`src/rtl/mem_requester.sv`:
```
// mem_requester: initiator side of the select/op/valid/rw memory handshake.
// Accepts one host read/write command at a time, presents it to the memory
// controller, waits for valid (bounded by a timeout watchdog) and returns a
// one-cycle response strobe to the host.
//
// Ports:
//   clk, reset                      clock, synchronous active-high reset
//   cmd_valid/ready/write/addr/wdata host command channel (ready only in IDLE)
//   rsp_valid/rdata/error           host response (rdata held between strobes)
//   select/op/mem_addr/mem_wdata    request toward controller, frozen in REQ
//   mem_rdata, valid, rw            controller/array return path
module mem_requester #(
  parameter int unsigned DATA_W  = 8,
  parameter int unsigned ADDR_W  = 4,
  parameter int unsigned TIMEOUT = 15
) (
  input  logic              clk,
  input  logic              reset,
  input  logic              cmd_valid,
  output logic              cmd_ready,
  input  logic              cmd_write,
  input  logic [ADDR_W-1:0] cmd_addr,
  input  logic [DATA_W-1:0] cmd_wdata,
  output logic              rsp_valid,
  output logic [DATA_W-1:0] rsp_rdata,
  output logic              rsp_error,
  output logic              select,
  output logic              op,
  output logic [ADDR_W-1:0] mem_addr,
  output logic [DATA_W-1:0] mem_wdata,
  input  logic [DATA_W-1:0] mem_rdata,
  input  logic              valid,
  input  logic              rw
);

  localparam int unsigned CNT_W = $clog2(TIMEOUT + 1);

  typedef enum logic [1:0] {
    IDLE    = 2'd0,
    REQ     = 2'd1,
    RELEASE = 2'd2
  } state_t;

  state_t              state, state_d;
  logic [CNT_W-1:0]    cnt, cnt_d;
  logic                select_d, op_d, rsp_valid_d, rsp_error_d;
  logic [ADDR_W-1:0]   mem_addr_d;
  logic [DATA_W-1:0]   mem_wdata_d, rsp_rdata_d;

  // Ready is a pure decode of the state register.
  assign cmd_ready = (state == IDLE);

  // State and output registers.
  always_ff @(posedge clk) begin
    if (reset) begin
      state     <= IDLE;
      cnt       <= '0;
      select    <= 1'b0;
      op        <= 1'b0;
      mem_addr  <= '0;
      mem_wdata <= '0;
      rsp_valid <= 1'b0;
      rsp_error <= 1'b0;
      rsp_rdata <= '0;
    end else begin
      state     <= state_d;
      cnt       <= cnt_d;
      select    <= select_d;
      op        <= op_d;
      mem_addr  <= mem_addr_d;
      mem_wdata <= mem_wdata_d;
      rsp_valid <= rsp_valid_d;
      rsp_error <= rsp_error_d;
      rsp_rdata <= rsp_rdata_d;
    end
  end

  // Next-state and next-output logic.
  always_comb begin
    state_d     = state;
    cnt_d       = cnt;
    select_d    = select;
    op_d        = op;
    mem_addr_d  = mem_addr;
    mem_wdata_d = mem_wdata;
    rsp_valid_d = 1'b0;
    rsp_error_d = 1'b0;
    rsp_rdata_d = rsp_rdata;

    unique case (state)
      IDLE: begin
        if (cmd_valid) begin
          op_d        = cmd_write;
          mem_addr_d  = cmd_addr;
          mem_wdata_d = cmd_wdata;
          select_d    = 1'b1;
          cnt_d       = '0;
          state_d     = REQ;
        end
      end
      REQ: begin
        cnt_d = cnt + CNT_W'(1);
        // valid takes priority over an expiring watchdog in the same cycle
        if (valid) begin
          rsp_valid_d = 1'b1;
          rsp_error_d = (rw != op);
          select_d    = 1'b0;
          if (!op) rsp_rdata_d = mem_rdata;
          state_d     = RELEASE;
        end else if (cnt == CNT_W'(TIMEOUT - 1)) begin
          rsp_valid_d = 1'b1;
          rsp_error_d = 1'b1;
          select_d    = 1'b0;
          state_d     = RELEASE;
        end
      end
      RELEASE: begin
        // wait for the controller to drop valid so select idles >= 1 cycle
        select_d = 1'b0;
        if (!valid) state_d = IDLE;
      end
      default: begin
        state_d  = IDLE;
        select_d = 1'b0;
      end
    endcase
  end

endmodule
```
`config.mk`:
```
export PLATFORM = ihp-sg13g2
export DESIGN_NAME = mem_requester
export DESIGN_NICKNAME = d
export VERILOG_FILES = /design/src/rtl/mem_requester.sv
export SDC_FILE = /design/constraint.sdc
export NUM_CORES = 1
export LEC_CHECK = 0
export ABC_AREA = 0
export CORE_MARGIN = 25
export CORE_UTILIZATION = 25
export DETAILED_ROUTE_END_ITERATION = 7
export DONT_BUFFER_PORTS = 1
export PLACE_DENSITY = 0.46
export SYNTH_ARGS = -nofsm -noshare
export SYNTH_HDL_FRONTEND = slang
export SYNTH_SLANG_ARGS = --single-unit
```
`constraint.sdc`:
```
create_clock -name clk -period 0.8 [get_ports clk]
set_input_delay 0.04 -clock clk [delete_from_list [all_inputs] [get_ports clk]]
set_output_delay 0.04 -clock clk [all_outputs]
set_load 0.1 [all_outputs]
```
==> results by group <==
Run status
  • Status: finished with violations
  • Failing checks: negative hold slack

Power and ir drop
  • Int Pwr: 2.80 mW
  • VDD IR max: 0.00628 V
  • Comb pwr share: 16.1%
  • Switch share: 23.2%
  • Power share of the sequential group: 59.3%
  • Cell area power density: 1020 nW/µm²
  • Pleak: 451 nW
  • Net Sw Power: 0.845 mW
  • Clk pwr share: 24.6%

Routing
  • DRT antenna net count: 0
  • Iteration count of the initial detailed-routing pass: 3
  • Wire length per cell: 27.3 µm
  • WL final: 6430 µm
  • Via count: 1277
  • DR iter-0 viols: 38
  • Via/cell ratio: 5.41
  • DR DRC count: 0

STA
  • Final period utilization: 99.7%
  • Unrepaired setup endpoints after global routing: yes
  • Final setup viols: 0
  • Final hold slack: -0.131 ns
  • Max-fanout violation count: 0
  • Tightest Pin Transition: 0.227 ns
  • Layout Skew: 0.00658 ns
  • Final Slew Violations: 0
  • Worst slew margin: 91.0%
  • Period minus WS final: 0.797 ns
  • Final hold violation count: 25
  • Max Fclk: 1250 MHz

Clock tree
  • Num CTS Buffers: 9
  • CTS tree: built
  • Skew-Pair Late Insertion Delay: 0.22 ns
  • Reg clk slew, reported paths: 0.04 ns
  • Htree depth: 3
  • CTS Hold Bufs: 1
  • CTS sink cnt: 30
  • CTS root buf: buf_4
  • Clock Tree Buf Depth: 2

Global routing
  • Largest net degree at the start of global routing: 29
  • Vias in the first global route: 1359
  • GRT Metal2 Usage: 8.86%
  • Initial antenna violation count: 0
  • Metal4 usage: 0%
  • Global-route wire length before repair: 9610 µm
  • Global route hottest layer: Metal2
  • All-Layer GR Usage: 3.87%
  • Grt total ovfl: 0
  • Metal3 usage: 6.82%

Yosys
  • Syn_area_per_cell: 17.9 µm²
  • Top cell type by total area after synthesis: dfrbpq_1
  • Post-synth cell types: 26
  • Mapped Cells: 152
  • Ys Warns: 1
  • Top-area cell type share of the netlist area: 53.9%
  • Synth Cell Area: 2730 µm²
  • Top cells by area, synth: dfrbpq_1 54%, o21ai_1 9.6%, a21oi_1 8.3%
  • Seq cells post-synth: 30
  • Seq/Total Area, Yosys: 53.9%

Layout
  • Share of layout cells above drive strength 1: 26.3%
  • Nets: 257
  • FILL cells: 724
  • Diodes inserted: 0
  • Cell area after layout: 3570 µm²
  • Multi-input gate area: 1090 µm²
  • Layout Cells excl Fill: 236
  • Sequential Area: 1480 µm²
  • P&R area growth vs syn: 30.9%

Die
  • Initial core utilization: 25.8%
  • Die area: 23900 µm²
  • Die Y: 154 µm
  • Site Rows: 27
  • Die Width: 154 µm
  • Tap Count: 0
  • Boundary Pins: 51
  • Core area: 10600 µm²

Worst hold path
  • Hold Path Class: in2reg

Worst setup path
  • CP required: 0.76 ns
  • Worst setup SP type: register
  • Largest fanout on the critical path: 2
  • Arr. time, crit path: 0.76 ns
  • Critical path class: reg2out
  • CP endpoint kind: output port

Placed design
  • Dpl cell area: 3200 µm²
  • Detailed placement HPWL: 4830 µm
  • Placed Instances: 215
  • # port buffers: 0
  • Routability cong.: 0.526

Run
  • Max-cap violations: 0
## through the flow
stage	power (mW)	hold slack (ns)	TNS [ns]	utilization, %	worst slack, ns
global placement	2.72	0.119	-0.419	30.2	-0.0546
floorplan	2.63	0.148	-0.292	-	-0.0365
finish	3.64	-0.131	0	33.7	0.00253
detailed placement	2.72	0.126	-0.411	30.2	-0.0583
CTS	3.65	-0.120	-0.120	32.9	-0.0214
global route	3.80	-0.138	-0.763	33.7	-0.0601
## layout make-up
cell class	instances	share of cell area (%)
inverter	3	0.457
multi-input combinational	107	30.4
tie	30	6.10
clock inverter	2	0.305
clock buffer	14	4.67
timing repair buffer	50	16.7
sequential	30	41.4
## what timing repair did
item	in CTS	in global routing
hold endpoints to repair	29	25
resized for setup	11	12
setup buffers	3	3
endpoints found under the setup margin	24	30
pin swaps	4	24
## cells by family (layout without fill, tap and decap cells)
group                     after synthesis  count (layout)  share of synthesized area, %
other                                   1              30                         0.266
and+or+nand+nor                        49              49                          18.9
xor gates and xnor gates                1               1                         0.532
muxes                                   1               1                         0.665
buffers and inverters                  14              69                          6.92
DFF                                    30              30                          53.9
AOI/OAI and AO/OA                      56              56                          18.8
## layer usage
metal	wire [µm]	vias to the layer above
Metal1	-	699
Metal2	3220	572
Metal3	3190	6
Metal4	26	0
Metal5	0	-
## synth_stat cells (all sizes together)
library cell / n
nand3b: 15
a22oi: 1
o21ai: 29
buf: 11
or4: 1
dfrbpq: 30
nor3: 1
inv: 3
and2: 3
a21oi: 25
a21o: 1
nand4: 2
nand3: 10
nand2b: 5
nor2b: 7
mux2: 1
xnor2: 1
nor2: 4
nand2: 1
tiehi: 1
## path summary, 6_finish.rpt
| kind | endpoint | slack [ns] | depth (start not counted) | from |
|---|---|---|---|---|
| worst max register to register | rsp_rdata[2] | 0.01 | 4 | state[0] |
| worst min register to register | rsp_rdata[1] | 0.30 | 2 | rsp_rdata[1] |
| worst max-delay path | cmd_ready | 0.003 | 4 | state[1] |
| worst min-delay path | cnt[0] | -0.13 | 1 | reset |
## critical path: stages, from the launching register on
cell,delay [ns]
dfrbpq_2,0.21
buf_8,0.08
buf_8,0.07
nor2_2,0.06
buf_8,0.12
## cell usage in the layout, fill, tap and decap left out, drive strengths merged, types with 3 or more instances in the layout
cell    Yosys  final
buf        11     63
tiehi       1     30
dfrbpq     30     30
o21ai      29     29
a21oi      25     25
nand3b     15     15
nand3      10     10
nor2b       7      7
inv         3      5
nand2b      5      5
nor2        4      4
and2        3      3
## power by group through the flow
stage          Sequential, mW  Clock (mW)  Combinational, mW
6_report                 2.16       0.895              0.587
4_1_cts                  2.16       0.927              0.568
3_3_place_gp             2.18           0              0.541
3_5_place_dp             2.18           0              0.540
2_1_floorplan            2.39           0              0.232
5_1_grt                  2.17        1.00              0.625
## flip-flops by register name, summed over array words and instances (netlist names)
name and flops:
state 2, mem_wdata 8, rsp_rdata 8, op 1, mem_addr 4, select 1
cnt 4, rsp_error 1, rsp_valid 1
No activity file was read; power rests on OpenSTA's default activity.
